$ cat src/rtl/epc_pkg.sv
// rtl/epc_pkg.sv - shared FSM type, error word, region-index field and bit-order helper for the EPC bus
package epc_pkg;

  typedef enum logic [1:0] {ST_IDLE, ST_ISSUE, ST_WAIT, ST_DONE} epc_state_e;

  localparam logic [31:0] EPC_ERR_WORD = 32'hDEADBEEF;
  localparam int REG_IDX_MSB = 15;
  localparam int REG_IDX_LSB = 8;
  localparam int REG_IDX_W   = REG_IDX_MSB - REG_IDX_LSB + 1;

  // EPC numbers bit 0 as the MSB; the numeric value is kept, only the index order flips
  function automatic logic [31:0] epc_to_le(input logic [0:31] v);
    logic [31:0] r;
    for (int i = 0; i < 32; i++) r[31-i] = v[i];
    return r;
  endfunction

endpackage

$ cat src/rtl/epc_decode.sv
// rtl/epc_decode.sv - combinational EPC address decode to {valid, region index, one-hot select}
module epc_decode
  import epc_pkg::*;
#(
  parameter int N_REGION = 32
) (
  input  logic [31:REG_IDX_LSB] addr,
  output logic                  valid,
  output logic [REG_IDX_W-1:0]  idx,
  output logic [N_REGION-1:0]   onehot
);

  assign idx    = addr[REG_IDX_MSB:REG_IDX_LSB];
  assign valid  = (addr[31:REG_IDX_MSB+1] == '0) && (32'(idx) < N_REGION);
  assign onehot = valid ? (N_REGION'(1) << idx) : '0;

endmodule

$ cat src/rtl/epc_bus_ctl.sv
// rtl/epc_bus_ctl.sv - EPC slave to shared register bus controller with address-error and ack-timeout handling
// Optional ack timeout in WAIT is enabled by defining EPC_BUS_CTL_TIMEOUT_EN.
module epc_bus_ctl
  import epc_pkg::*;
#(
  parameter int          N_REGION = 32,
  parameter int          TIMEOUT  = 8,
  parameter logic [31:0] ERR_WORD = EPC_ERR_WORD
) (
  input  logic                  clk,
  input  logic                  rst_n,
  input  logic [0:31]           epc_addr,
  input  logic                  epc_ads,
  input  logic                  epc_cs_n,
  input  logic                  epc_rnw,
  input  logic [0:3]            epc_be,
  input  logic [0:31]           epc_wdata,
  output logic [0:31]           epc_rdata,
  output logic                  epc_rdy,
  output logic [5:0]            reg_addr,
  output logic [31:0]           reg_wdata,
  output logic [3:0]            reg_be,
  output logic [N_REGION-1:0]   reg_wr_stb,
  output logic [N_REGION-1:0]   reg_rd_stb,
  input  logic [N_REGION*32-1:0] reg_rdata,
  input  logic [N_REGION-1:0]   reg_ack,
  output logic [15:0]           err_cnt
);

  epc_state_e             state;
  logic                   rnw_q;
  logic [REG_IDX_W-1:0]   idx_q;
  logic [N_REGION-1:0]    sel_q;
  logic [31:2]            addr_w;
  logic                   dec_valid;
  logic [REG_IDX_W-1:0]   dec_idx;
  logic [N_REGION-1:0]    dec_onehot;
  logic                   ack_hit;
  logic [31:0]            sel_rdata;
`ifdef EPC_BUS_CTL_TIMEOUT_EN
  logic [3:0]             tmo_cnt;
`endif

  assign addr_w = 30'(epc_to_le(epc_addr) >> 2);

  epc_decode #(.N_REGION(N_REGION)) u_decode (
    .addr   (addr_w[31:REG_IDX_LSB]),
    .valid  (dec_valid),
    .idx    (dec_idx),
    .onehot (dec_onehot)
  );

  // Only the selected region's ack counts; strays from other regions are masked off
  assign ack_hit = |(reg_ack & sel_q);

  always_comb begin
    sel_rdata = '0;
    for (int i = 0; i < N_REGION; i++)
      if (i == 32'(idx_q)) sel_rdata = reg_rdata[i*32 +: 32];
  end

  always_ff @(posedge clk or negedge rst_n) begin
    if (!rst_n) begin
      state      <= ST_IDLE;
      rnw_q      <= 1'b0;
      idx_q      <= '0;
      sel_q      <= '0;
      reg_addr   <= '0;
      reg_wdata  <= '0;
      reg_be     <= '0;
      reg_wr_stb <= '0;
      reg_rd_stb <= '0;
      epc_rdy    <= 1'b0;
      epc_rdata  <= '0;
      err_cnt    <= '0;
`ifdef EPC_BUS_CTL_TIMEOUT_EN
      tmo_cnt    <= '0;
`endif
    end else begin
      reg_wr_stb <= '0;
      reg_rd_stb <= '0;
      epc_rdy    <= 1'b0;
      case (state)
        ST_IDLE: begin
          if (epc_ads && !epc_cs_n) begin
            rnw_q     <= epc_rnw;
            idx_q     <= dec_idx;
            sel_q     <= dec_onehot;
            reg_addr  <= addr_w[7:2];
            reg_wdata <= epc_to_le(epc_wdata);
            reg_be    <= epc_be;
`ifdef EPC_BUS_CTL_TIMEOUT_EN
            tmo_cnt   <= '0;
`endif
            if (!dec_valid) begin
              state     <= ST_DONE;
              epc_rdy   <= 1'b1;
              epc_rdata <= epc_rnw ? ERR_WORD : 32'd0;
              err_cnt   <= (err_cnt == 16'hFFFF) ? err_cnt : err_cnt + 16'd1;
            end else begin
              state <= ST_ISSUE;
              if (epc_rnw) reg_rd_stb <= dec_onehot;
              else         reg_wr_stb <= dec_onehot;
            end
          end
        end
        ST_ISSUE, ST_WAIT: begin
          if (epc_cs_n) begin
            state <= ST_IDLE;
          end else if (ack_hit) begin
            state     <= ST_DONE;
            epc_rdy   <= 1'b1;
            epc_rdata <= rnw_q ? sel_rdata : 32'd0;
          end else begin
`ifdef EPC_BUS_CTL_TIMEOUT_EN
            if (state == ST_WAIT && tmo_cnt == 4'(TIMEOUT)) begin
              state     <= ST_DONE;
              epc_rdy   <= 1'b1;
              epc_rdata <= rnw_q ? ERR_WORD : 32'd0;
              err_cnt   <= (err_cnt == 16'hFFFF) ? err_cnt : err_cnt + 16'd1;
            end else begin
              state   <= ST_WAIT;
              tmo_cnt <= tmo_cnt + 4'd1;
            end
`else
            state <= ST_WAIT;
`endif
          end
        end
        ST_DONE: state <= ST_IDLE;
        default: state <= ST_IDLE;
      endcase
    end
  end

endmodule

$ cat config.mk
export PLATFORM = ihp-sg13g2
export DESIGN_NAME = epc_bus_ctl
export DESIGN_NICKNAME = d
export VERILOG_FILES = /design/src/rtl/epc_pkg.sv /design/src/rtl/epc_decode.sv /design/src/rtl/epc_bus_ctl.sv
export SDC_FILE = /design/constraint.sdc
export NUM_CORES = 1
export LEC_CHECK = 0
export BUFFER_PORTS_ARGS = -buffer_cell sg13g2_buf_1
export CAP_MARGIN = 20
export CORE_AREA = 20 20 424 427
export CTS_CLUSTER_DIAMETER = 150
export DETAILED_ROUTE_END_ITERATION = 10
export DIE_AREA = 0 0 444 447
export PLACE_DENSITY = 0.4
export SLEW_MARGIN = 5
export SYNTH_ARGS = -nofsm -noshare
export SYNTH_HDL_FRONTEND = slang
export SYNTH_SLANG_ARGS = --single-unit
$ cat constraint.sdc
create_clock -name clk -period 1.5 [get_ports clk]
set_clock_uncertainty 0.2 [all_clocks]
set_input_delay 0.15 -clock clk [delete_from_list [all_inputs] [get_ports clk]]
set_output_delay 0.15 -clock clk [all_outputs]
set_load 0.05 [all_outputs]
==> flow_metrics.py, run 1 <==
metrics = {
    "sta": {
        "slew_headroom": 0.813,
        "period_minus_slack_ns": 2.17,
        "max_freq_ghz": 0.461,
        "worstMarginPinSlew_ns": 0.470,
        "drv_fanout": 1,
        "setup_viol": 44,
        "hold_viol_final": 0,
        "rsz0062_at_grt": "true",
        "slew_viol_final": 0,
        "fin_ws_ns": -0.669,
        "period_share": 1.45,
        "setup_tns_ns": -17.29,
    },
    "routing": {
        "antenna_left": 0,
        "drt_iter0_drc": 3145,
        "viasPerCell": 6.76,
        "vias": 26859,
        "firstDrtPassIters": 5,
        "dr_wl_metal3_mm": 127,
        "wl_per_cell_um": 67.9,
        "routed_wl_mm": 270,
        "routedLengthmetal2_mm": 123,
        "routed-wl-metal4_mm": 16.1,
        "drc": 0,
    },
    "global_route": {
        "grt_pass1_vias": 26313,
        "antenna_found_initial": 49,
        "grt_use_total": 0.168,
        "grt-ovfl-total": 0,
        "grt_pass1_wl_mm": 330,
        "grt_max_degree": 17,
    },
    "synth": {
        "ys_top_cells_by_area": "dfrbpq_1, a22oi_1, nand2_1, mux2_1, o21ai_1",
        "ys_types": 40,
        "synth_nets": 3037,
        "synth_area_leader_cell": "dfrbpq_1",
        "synth-seq-area-share": 0.347,
        "synth_area_um2": 28000,
        "syn_avg_cell_area_um2": 14.7,
        "synth_top_area_share": 0.347,
        "ys_warn_count": 1,
        "synthCells": 1908,
        "ys_seq_elements": 198,
    },
    "min_path": {
        "min_path_type": "input port to flip-flop",
    },
    "critical_path": {
        "critical_path_buf_inv_count": 3,
        "cp_common_cell": "nor4_2",
        "path_class": "flip-flop to flip-flop",
        "slowest_delay_ns": 0.47,
        "critPathMaxFanout": 6,
        "end_kind": "flip-flop",
        "cp-start-kind": "flip-flop",
        "cp_top_family": "simple AND/OR/NAND/NOR gates",
        "cp_cell_sequence": "nand2b_1 > buf_8 > buf_1 > nor4_2 > buf_4 > a22oi_1 > nand4_1 > nor4_2 > o21ai_1",
        "cpMaxStageDelayCell": "nand4_1",
        "required_ns": 1.47,
        "cp_data_arrival_time_ns": 2.14,
    },
    "cells_and_area": {
        "drive_above_1_share": 0.199,
        "fin_cells": 3972,
        "layout_common_cells": "buf_1, a22oi_1, buf_8",
        "final_common_cell": "buf_1",
        "nets": 5081,
        "syn_to_final_growth_pct": 84.8,
        "final_util": 0.319,
    },
    "power_and_ir_drop": {
        "p_sw_mw": 6.91,
        "finalPower_mw": 22.7,
        "ir_drop_mv": 22.3,
        "clkPwrFrac": 0.308,
        "p_int_mw": 15.7,
        "power_frac_seq": 0.352,
        "swShare": 0.305,
        "comb_power_share": 0.340,
        "powerDensity_nw_per_um2": 438,
        "leakage_nw": 7220,
    },
    "floorplan": {
        "well_tap_count": 0,
        "rows": 106,
        "die_w_um": 444,
        "start_util": 0.173,
        "core_area_um2": 162000,
        "pin_count": 1284,
        "dieArea_um2": 198000,
        "die_h_um": 447,
    },
    "clocking": {
        "root_buffer": "buf_16",
        "clk-insertion-delay-late_ns": 0.32,
        "cts_tree": "done",
        "clockBufferDepth": 3,
        "htreeDepth": 5,
        "clock_sinks": 198,
        "cts_made_buffers": 49,
        "clk_pin_slew_worst_paths_ns": 0.03,
    },
    "placement": {
        "dp_cells": 3665,
        "place_ws_ns": -1.07,
        "dp_hpwl_mm": 240,
        "port_buffers": 1281,
        "gp_congestion": 0.692,
    },
    "outcome": {
        "status": "complete, but fails checks",
        "failed_checks": "max-fanout violations, negative setup slack",
    },
    "run": {
        "drv_cap": 0,
    },
}
[routing by layer]
layer / vias to the layer above / GRT usage / share of wire
Metal2: 13364 / 0.374 / 0.45
Metal4: 205 / 0.0111 / 0.060
Metal3: 1782 / 0.290 / 0.47
Metal5: - / 0.00519 / 0.012
Metal1: 11508 / - / -
[synthesized netlist by cell type]
library cell and number:
a22oi_1 409, nor2_1 75, and2_1 31, a21oi_2 1, nand2b_2 2, xor2_1 5, buf_4 77, nor2b_1 23
buf_8 31, nor2b_2 1, nand4_1 60, xnor2_1 10, o21ai_1 133, nor4_1 48, nand2b_1 22, nor3_1 67
mux2_1 75, inv_1 34, mux4_1 2, nand2_1 189, nand2_2 2, and3_1 10, inv_2 1, buf_1 42
or2_2 1, or3_1 7, buf_16 4, nor4_2 11, nor3_2 10, nor2_2 3, buf_2 77, dfrbpq_1 198
nand3b_1 7, a21o_1 28, or4_1 11, or2_1 8, and4_1 11, nand3_1 107, a21oi_1 55, a221oi_1 20
[registers in the layout, summed over array words and instances (netlist names)]
register,flops
err_cnt,16
reg_addr,6
idx_q,8
state,2
epc_rdy,1
reg_wdata,32
rnw_q,1
reg_rd_stb,32
epc_rdata,32
reg_wr_stb,32
sel_q,32
reg_be,4
[power by group through the flow]
stage	clock [mW]	sequential [mW]	combinational [mW]
global route	7.24	8.02	8.02
detailed placement	0	8.02	6.48
global placement	0	8.01	6.51
floorplan	0	8.64	2.39
finish	6.98	7.98	7.69
CTS	7.01	7.98	7.22
[metrics by stage]
step / hold slack (ns) / cell area [um^2]
5_1_grt: 0.0338 / 51600
3_5_place_dp: 0.0764 / 43100
6_report: 0.0359 / 51700
3_3_place_gp: 0.0758 / 43100
2_1_floorplan: 0.0470 / 28400
4_1_cts: 0.000369 / 49400
[cell type report]
cell class / instances / area [um^2]
Multi-Input combinational cell: 1444 / 16100
Inverter: 35 / 198
Timing Repair Buffer: 2224 / 23300
Clock buffer: 51 / 2240
Sequential cell: 198 / 9730
Fill cell: 11231 / 110000
Antenna cell: 14 / 76.2
Clock inverter: 6 / 32.7
[worst min-delay path: cells and delay by family]
family                 cells  cell delay [ns]
buffers and inverters      1             0.05
and+or+nand+nor            2             0.13
AOI/OAI and AO/OA          2             0.12
[path summary, 6_finish.rpt]
kind | depth (start not counted) | slack (ns) | from | to
max | 9 | -0.67 | idx_q[2]$_DFFE_PN0P_ | epc_rdata[12]$_DFFE_PN0P_
min | 5 | 0.04 | reg_rdata[1017] | epc_rdata[6]$_DFFE_PN0P_
max reg2reg | 9 | -0.67 | idx_q[2]$_DFFE_PN0P_ | epc_rdata[12]$_DFFE_PN0P_
min reg2reg | 1 | 0.08 | err_cnt[9]$_DFFE_PN0P_ | err_cnt[9]$_DFFE_PN0P_
max in group asynchronous | 4 | 0.43 | rst_n | reg_wdata[16]$_DFFE_PN0P_
min in group asynchronous | 2 | 0.30 | rst_n | epc_rdata[11]$_DFFE_PN0P_
[repair_timing]
action | in CTS | in global routing
resized for setup | 276 | 220
pin swaps | 167 | 184
setup buffers | 105 | 61
hold buffers | 101 | 0
hold endpoints to repair | 94 | 0
endpoints found under the setup margin | 120 | 178
[logic make-up (layout without fill, tap and decap cells)]
family / after synthesis / in the layout / share of synthesized area
mux: 77 / 77 / 0.0514
buf+inv: 266 / 2316 / 0.115
flops: 198 / 198 / 0.347
compound gates: 646 / 646 / 0.243
other cells: 0 / 14 / 0
xor+xnor: 15 / 15 / 0.00779
simple gates: 706 / 706 / 0.235
No activity file was read; power rests on OpenSTA's default activity.
==> run 2: changes to the inputs <==
--- a/config.mk
+++ b/config.mk
@@ -12,7 +12,8 @@
 export DETAILED_ROUTE_END_ITERATION = 10
 export DIE_AREA = 0 0 444 447
 export PLACE_DENSITY = 0.4
-export SLEW_MARGIN = 5
+export REMOVE_ABC_BUFFERS = 1
+export SLEW_MARGIN = 20
 export SYNTH_ARGS = -nofsm -noshare
 export SYNTH_HDL_FRONTEND = slang
 export SYNTH_SLANG_ARGS = --single-unit
==> run 2 against run 1 <==
  * The run still ends with max-fanout violations, negative setup slack unresolved
  * Hold slack improved by 0.0063 ns
  * Largest power group is now combinational cells
  * Critical path depth up 2
  * Register-to-register slack gained 0.10 ns
  * Sequential cell count is the same
  * Critical path type unchanged
  * First-iteration DRC count shrank 3.1%
  * Largest cell class unchanged
==> flow_metrics.py, run 2 (synthesis results as in run 1) <==
metrics = {
    "placement": {
        "dp_hpwl_mm": 239,
        "dp_cells": 3675,
        "port_buffers": 1281,
        "placed_area_um2": 43200,
        "gp_congestion": 0.649,
    },
    "outcome": {
        "failed_checks": "max-fanout violations, negative setup slack",
        "status": "complete, but fails checks",
    },
    "floorplan": {
        "pin_count": 1284,
        "die_w_um": 444,
        "start_util": 0.173,
        "rows": 106,
        "dieArea_um2": 198000,
        "core_area_um2": 162000,
        "die_h_um": 447,
        "well_tap_count": 0,
    },
    "power_and_ir_drop": {
        "leakage_nw": 6940,
        "ir_drop_mv": 15.1,
        "powerDensity_nw_per_um2": 399,
    },
    "sta": {
        "drv_fanout": 1,
        "period_minus_slack_ns": 2.07,
        "slew_headroom": 0.826,
        "worstMarginPinSlew_ns": 0.435,
        "slew_viol_final": 0,
        "max_freq_ghz": 0.483,
        "rsz0062_at_grt": "true",
        "hold_viol_final": 0,
        "setup_viol": 151,
        "period_share": 1.38,
        "fin_ws_ns": -0.569,
    },
    "critical_path": {
        "path_class": "flip-flop to flip-flop",
        "crit_start": "idx_q[2]$_DFFE_PN0P_",
        "cp_common_cell": "buf_8",
        "cp_cell_sequence": "buf_8 > or4_1 > buf_8 > nor3_2 > buf_16 > buf_8 > buf_16 > a22oi_1 > nand4_1 > nor4_1 > o21ai_1",
        "critPathMaxFanout": 5,
        "end_kind": "flip-flop",
        "cpMaxStageDelayCell": "nand4_1",
        "slowest_delay_ns": 0.34,
        "critical_path_buf_inv_count": 5,
        "required_ns": 1.50,
        "cp_top_family": "simple AND/OR/NAND/NOR gates",
        "r2r-start": "idx_q[2]$_DFFE_PN0P_",
        "cp-start-kind": "flip-flop",
        "cp_data_arrival_time_ns": 2.07,
    },
    "min_path": {
        "min_path_type": "input port to flip-flop",
        "min_from": "reg_rdata[80]",
    },
    "global_route": {
        "grt_max_degree": 17,
        "antenna_found_initial": 46,
        "grt-ovfl-total": 0,
        "grt_use_total": 0.171,
        "grt_pass1_wl_mm": 335,
        "grt_pass1_vias": 26918,
    },
    "clocking": {
        "htreeDepth": 5,
        "clockBufferDepth": 3,
        "clk_pin_slew_worst_paths_ns": 0.03,
        "clk-insertion-delay-late_ns": 0.33,
        "cts_made_buffers": 49,
        "root_buffer": "buf_16",
        "clock_sinks": 198,
        "cts_tree": "done",
    },
    "routing": {
        "vias": 28609,
        "viasPerCell": 6.51,
        "wl_per_cell_um": 62.9,
        "antenna_left": 0,
        "drt_iter0_drc": 3046,
        "drc": 0,
        "routed_wl_mm": 276,
        "firstDrtPassIters": 5,
    },
    "cells_and_area": {
        "seq_area_um2": 9730,
        "final_common_cell": "buf_1",
        "syn_to_final_growth_pct": 107,
        "fillers": 10859,
        "nets": 5508,
        "postLayoutCellArea_um2": 58000,
        "fin_cells": 4394,
        "layout_common_cells": "buf_1, dlygate4sd3_1, a22oi_1",
        "multi_input_comb_area_um2": 16100,
        "drive_above_1_share": 0.183,
    },
    "run": {
        "drv_cap": 0,
    },
}
-- run 2: cell types whose count changed in the layout (fill, tap and decap cells not counted), sizes merged --
cell         before   now
dlygate4sd3     100   459
buf            2175  2241
antennanp        14    11
-- run 2: cell type report --
| type | instances | area share |
|---|---|---|
| clock inverter | 6 | 0.000563 |
| sequential | 198 | 0.168 |
| clock buffer | 49 | 0.0383 |
| multi-input combinational | 1444 | 0.278 |
| antenna | 11 | 0.00103 |
| timing repair buffer | 2651 | 0.511 |
| inverter | 35 | 0.00341 |
-- run 2: stage by stage --
stage                     hold slack [ns]   util  setup TNS (ns)  worst slack (ns)  total power [mW]
after floorplan                   0.00633      -         -297.38             -3.03              10.3
after global placement             0.0701  0.267          -49.13            -0.868              14.5
after detailed placement           0.0745  0.267          -48.98            -0.873              14.4
after CTS                        0.000716  0.324          -16.90            -0.444              22.3
after global routing              -0.0123  0.359          -37.23            -0.459              23.8
final                              0.0422  0.359          -27.96            -0.569              23.1
-- run 2: where the power goes --
group | switching [mW] | internal [mW] | total [mW]
Sequential | 0.199 | 7.76 | 7.96
Combinational | 4.55 | 3.69 | 8.25
Clock | 2.17 | 4.75 | 6.92
-- run 2: worst reg2reg max path, stage delays in order, from the launching register on --
cell,delay (ns)
dfrbpq_2,0.22
buf_8,0.09
or4_1,0.11
buf_8,0.09
nor3_2,0.06
buf_16,0.09
buf_8,0.07
buf_16,0.07
a22oi_1,0.31
nand4_1,0.34
nor4_1,0.22
o21ai_1,0.10
-- run 2: final timing paths --
| kind | cells after the start | slack [ns] | to |
|---|---|---|---|
| setup / recovery | 11 | -0.57 | epc_rdata[8]$_DFFE_PN0P_ |
| hold / removal | 4 | 0.04 | epc_rdata[15]$_DFFE_PN0P_ |
| setup reg to reg | 11 | -0.57 | epc_rdata[8]$_DFFE_PN0P_ |
| hold reg to reg | 1 | 0.08 | err_cnt[5]$_DFFE_PN0P_ |
| max in group asynchronous | 7 | -0.06 | reg_wr_stb[6]$_DFF_PN0_ |
| min in group asynchronous | 3 | 0.33 | reg_rd_stb[4]$_DFF_PN0_ |
-- run 2: repair_timing --
item,4_1_cts,5_1_grt
hold endpoints to repair,109,16
pin swaps,119,137
hold buffers,232,227
gates resized for setup,331,176
setup endpoints to repair,145,206
setup buffers,136,90
-- run 2: per-layer routing --
layer	track usage	wire (um)
Metal4	0.0148	17200
Metal3	0.299	132000
Metal2	0.377	126000
Metal5	0	1260
==> run 3: changes to the inputs <==
--- a/config.mk
+++ b/config.mk
@@ -7,13 +7,14 @@
 export LEC_CHECK = 0
 export BUFFER_PORTS_ARGS = -buffer_cell sg13g2_buf_1
 export CAP_MARGIN = 20
-export CORE_AREA = 20 20 424 427
+export CORE_AREA = 20 20 415 418
 export CTS_CLUSTER_DIAMETER = 150
 export DETAILED_ROUTE_END_ITERATION = 10
-export DIE_AREA = 0 0 444 447
-export PLACE_DENSITY = 0.4
+export DIE_AREA = 0 0 435 438
+export PLACE_DENSITY = 0.42
 export REMOVE_ABC_BUFFERS = 1
 export SLEW_MARGIN = 20
 export SYNTH_ARGS = -nofsm -noshare
 export SYNTH_HDL_FRONTEND = slang
+export SYNTH_HIERARCHICAL = 1
 export SYNTH_SLANG_ARGS = --single-unit
==> run 3 against run 2 <==
  * The run still ends with max-fanout violations, negative setup slack unresolved
  * Sequential power up 0.5%
  * Area after synthesis rose by 1.1%
  * Via count is 1.7% lower
  * Die area is 4.0% lower
  * Fmax increased by 3.2%
  * Combinational power fell by 4.0%
  * Synthesized cell count decreased by 3.9%
  * Critical endpoint is now epc_rdata[2]$_DFFE_PN0P_
==> flow_metrics.py, run 3 <==
metrics = {
    "outcome": {
        "status": "complete, but fails checks",
        "failed_checks": "max-fanout violations, negative setup slack",
    },
    "global_route": {
        "grt_max_degree": 17,
        "grt_pass1_vias": 25916,
        "grt_pass1_wl_mm": 319,
        "grt_use_total": 0.170,
        "antenna_found_initial": 66,
        "grt-ovfl-total": 0,
    },
    "synth": {
        "synth_area_um2": 28300,
        "ys_warn_count": 4,
        "yosys.cell_count.top_type": "a22oi_1",
        "ys_types": 37,
        "synth-seq-area-share": 0.343,
        "synthCells": 1834,
        "synthTopCellsByCount": "a22oi_1, dfrbpq_1, nand2_1",
        "syn_avg_cell_area_um2": 15.4,
        "synth_top_area_share": 0.343,
        "ys.flop_type": "dfrbpq_1",
        "synth_area_leader_cell": "dfrbpq_1",
        "ys_seq_elements": 198,
        "ys_top_cells_by_area": "dfrbpq_1, a22oi_1, mux2_1, buf_8, nand2_1",
    },
    "cells_and_area": {
        "layout_common_cells": "buf_1, a22oi_1, dlygate4sd3_1",
        "nets": 5284,
        "syn_to_final_growth_pct": 95.8,
        "drive_above_1_share": 0.171,
        "fillers": 10277,
        "final_common_cell": "buf_1",
        "final_util": 0.357,
        "fin_cells": 4172,
    },
    "sta": {
        "setup_tns_ns": -14.04,
        "slew_viol_final": 0,
        "slew_headroom": 0.830,
        "period_share": 1.34,
        "hold_viol_final": 0,
        "setup_viol": 34,
        "fin_ws_ns": -0.505,
        "rsz0062_at_grt": "true",
        "worstMarginPinSlew_ns": 0.425,
        "drv_fanout": 1,
        "period_minus_slack_ns": 2.00,
        "max_freq_ghz": 0.499,
        "hold_slack_ns": 0.0296,
    },
    "critical_path": {
        "critPathMaxFanout": 5,
        "cp_data_arrival_time_ns": 1.99,
        "cp-start-kind": "flip-flop",
        "required_ns": 1.49,
        "path_class": "flip-flop to flip-flop",
        "end_kind": "flip-flop",
    },
    "routing": {
        "drc": 0,
        "routed_wl_mm": 265,
        "vias": 28129,
        "antenna_left": 0,
        "drt_iter0_drc": 3751,
        "wl_per_cell_um": 63.4,
        "viasPerCell": 6.74,
        "firstDrtPassIters": 5,
    },
    "clocking": {
        "root_buffer": "buf_16",
        "clockBufferDepth": 3,
        "htreeDepth": 5,
        "cts_tree": "done",
        "cts_made_buffers": 49,
        "clk-insertion-delay-late_ns": 0.33,
        "clock_sinks": 198,
        "clk_pin_slew_worst_paths_ns": 0.03,
    },
    "floorplan": {
        "dieArea_um2": 191000,
        "pin_count": 1284,
        "rows": 104,
        "well_tap_count": 0,
        "die_h_um": 438,
        "start_util": 0.182,
        "core_area_um2": 155000,
        "die_w_um": 435,
    },
    "placement": {
        "gp_congestion": 0.690,
        "dp_hpwl_mm": 228,
        "port_buffers": 1281,
        "dp_cells": 3558,
    },
    "power_and_ir_drop": {
        "leakage_nw": 6700,
        "powerDensity_nw_per_um2": 412,
        "ir_drop_mv": 12.7,
    },
    "run": {
        "drv_cap": 0,
    },
    "min_path": {
        "min_path_type": "input port to flip-flop",
    },
}
[run 3: cell types whose count changed in the layout (fill, tap and decap cells not counted), sizes merged, moves of 33 or more]
cell | before | now
a22oi | 409 | 442
and2 | 31 | 95
buf | 2241 | 2129
dlygate4sd3 | 459 | 409
nand2 | 191 | 123
nand3 | 107 | 58
o21ai | 133 | 76
[run 3: report_power, final]
group          internal (mW)  switching (mW)  total, mW
logic                   3.49            4.42       7.92
clock network           4.75            2.15       6.91
registers               7.79           0.216       8.00
total                   16.0            6.79       22.8
[run 3: per-stage QoR]
stage	setup WS, ns	cell area (um^2)	total power, mW
2_1_floorplan	-3.71	25000	10.3
3_3_place_gp	-0.859	42500	14.3
3_5_place_dp	-0.835	42500	14.3
4_1_cts	-0.470	50500	22.1
5_1_grt	-0.714	55300	23.5
6_report	-0.505	55300	22.8
[run 3: final timing paths]
kind	cells past startpoint	end	slack, ns	start
setup / recovery	11	epc_rdata[2]$_DFFE_PN0P_	-0.50	idx_q[7]$_DFFE_PN0P_
hold / removal	5	epc_rdata[24]$_DFFE_PN0P_	0.03	reg_rdata[935]
setup reg to reg	11	epc_rdata[2]$_DFFE_PN0P_	-0.50	idx_q[7]$_DFFE_PN0P_
hold reg to reg	2	epc_rdata[31]$_DFFE_PN0P_	0.09	epc_rdata[31]$_DFFE_PN0P_
max in group asynchronous	5	sel_q[4]$_DFFE_PN0P_	0.32	rst_n
min in group asynchronous	4	reg_rd_stb[17]$_DFF_PN0_	0.40	rst_n
[run 3: area by class of cell]
type / instances / area (um^2) / area share
clock inverters: 6 / 32.7 / 0.000590
flip-flops and latches: 198 / 9720 / 0.176
multi-input cells: 1393 / 15900 / 0.287
diodes: 13 / 70.8 / 0.00128
clock buffers: 49 / 2220 / 0.0402
repair buffers: 2489 / 27300 / 0.492
inverters: 24 / 136 / 0.00246
[run 3: timing repair]
action | CTS | global route
endpoints found under the hold margin | 79 | 16
resized for setup | 267 | 85
setup endpoints to repair | 130 | 56
pin swaps | 146 | 115
setup buffers | 109 | 37
hold buffers | 174 | 235
[run 3: critical path: stages (launching register included)]
cell and delay, ns:
dfrbpq_1 0.19, or2_2 0.14, buf_8 0.10, buf_8 0.07, nor4_2 0.05, buf_2 0.09, buf_8 0.08, a22oi_1 0.18
nand4_1 0.24, nor2_2 0.20, nand4_1 0.18, a21o_1 0.15
[run 3: cell families (layout without fill, tap and decap cells)]
family | after synthesis | in the layout | synth area share
XOR/XNOR | 14 | 14 | 0.00719
flip-flops | 198 | 198 | 0.343
multiplexers | 102 | 102 | 0.0656
AND/OR/NAND/NOR | 642 | 642 | 0.226
AO/OA/AOI/OAI | 635 | 635 | 0.239
other | 0 | 13 | 0
buffers and inverters | 243 | 2568 | 0.119
[run 3: layer usage]
layer	GRT usage	routed length [um]	share of wire	up-vias
Metal5	0.00830	4450	0.017	-
Metal4	0.0148	21400	0.081	285
Metal3	0.294	125000	0.47	2262
Metal2	0.369	114000	0.43	13706
Metal1	-	-	-	11876
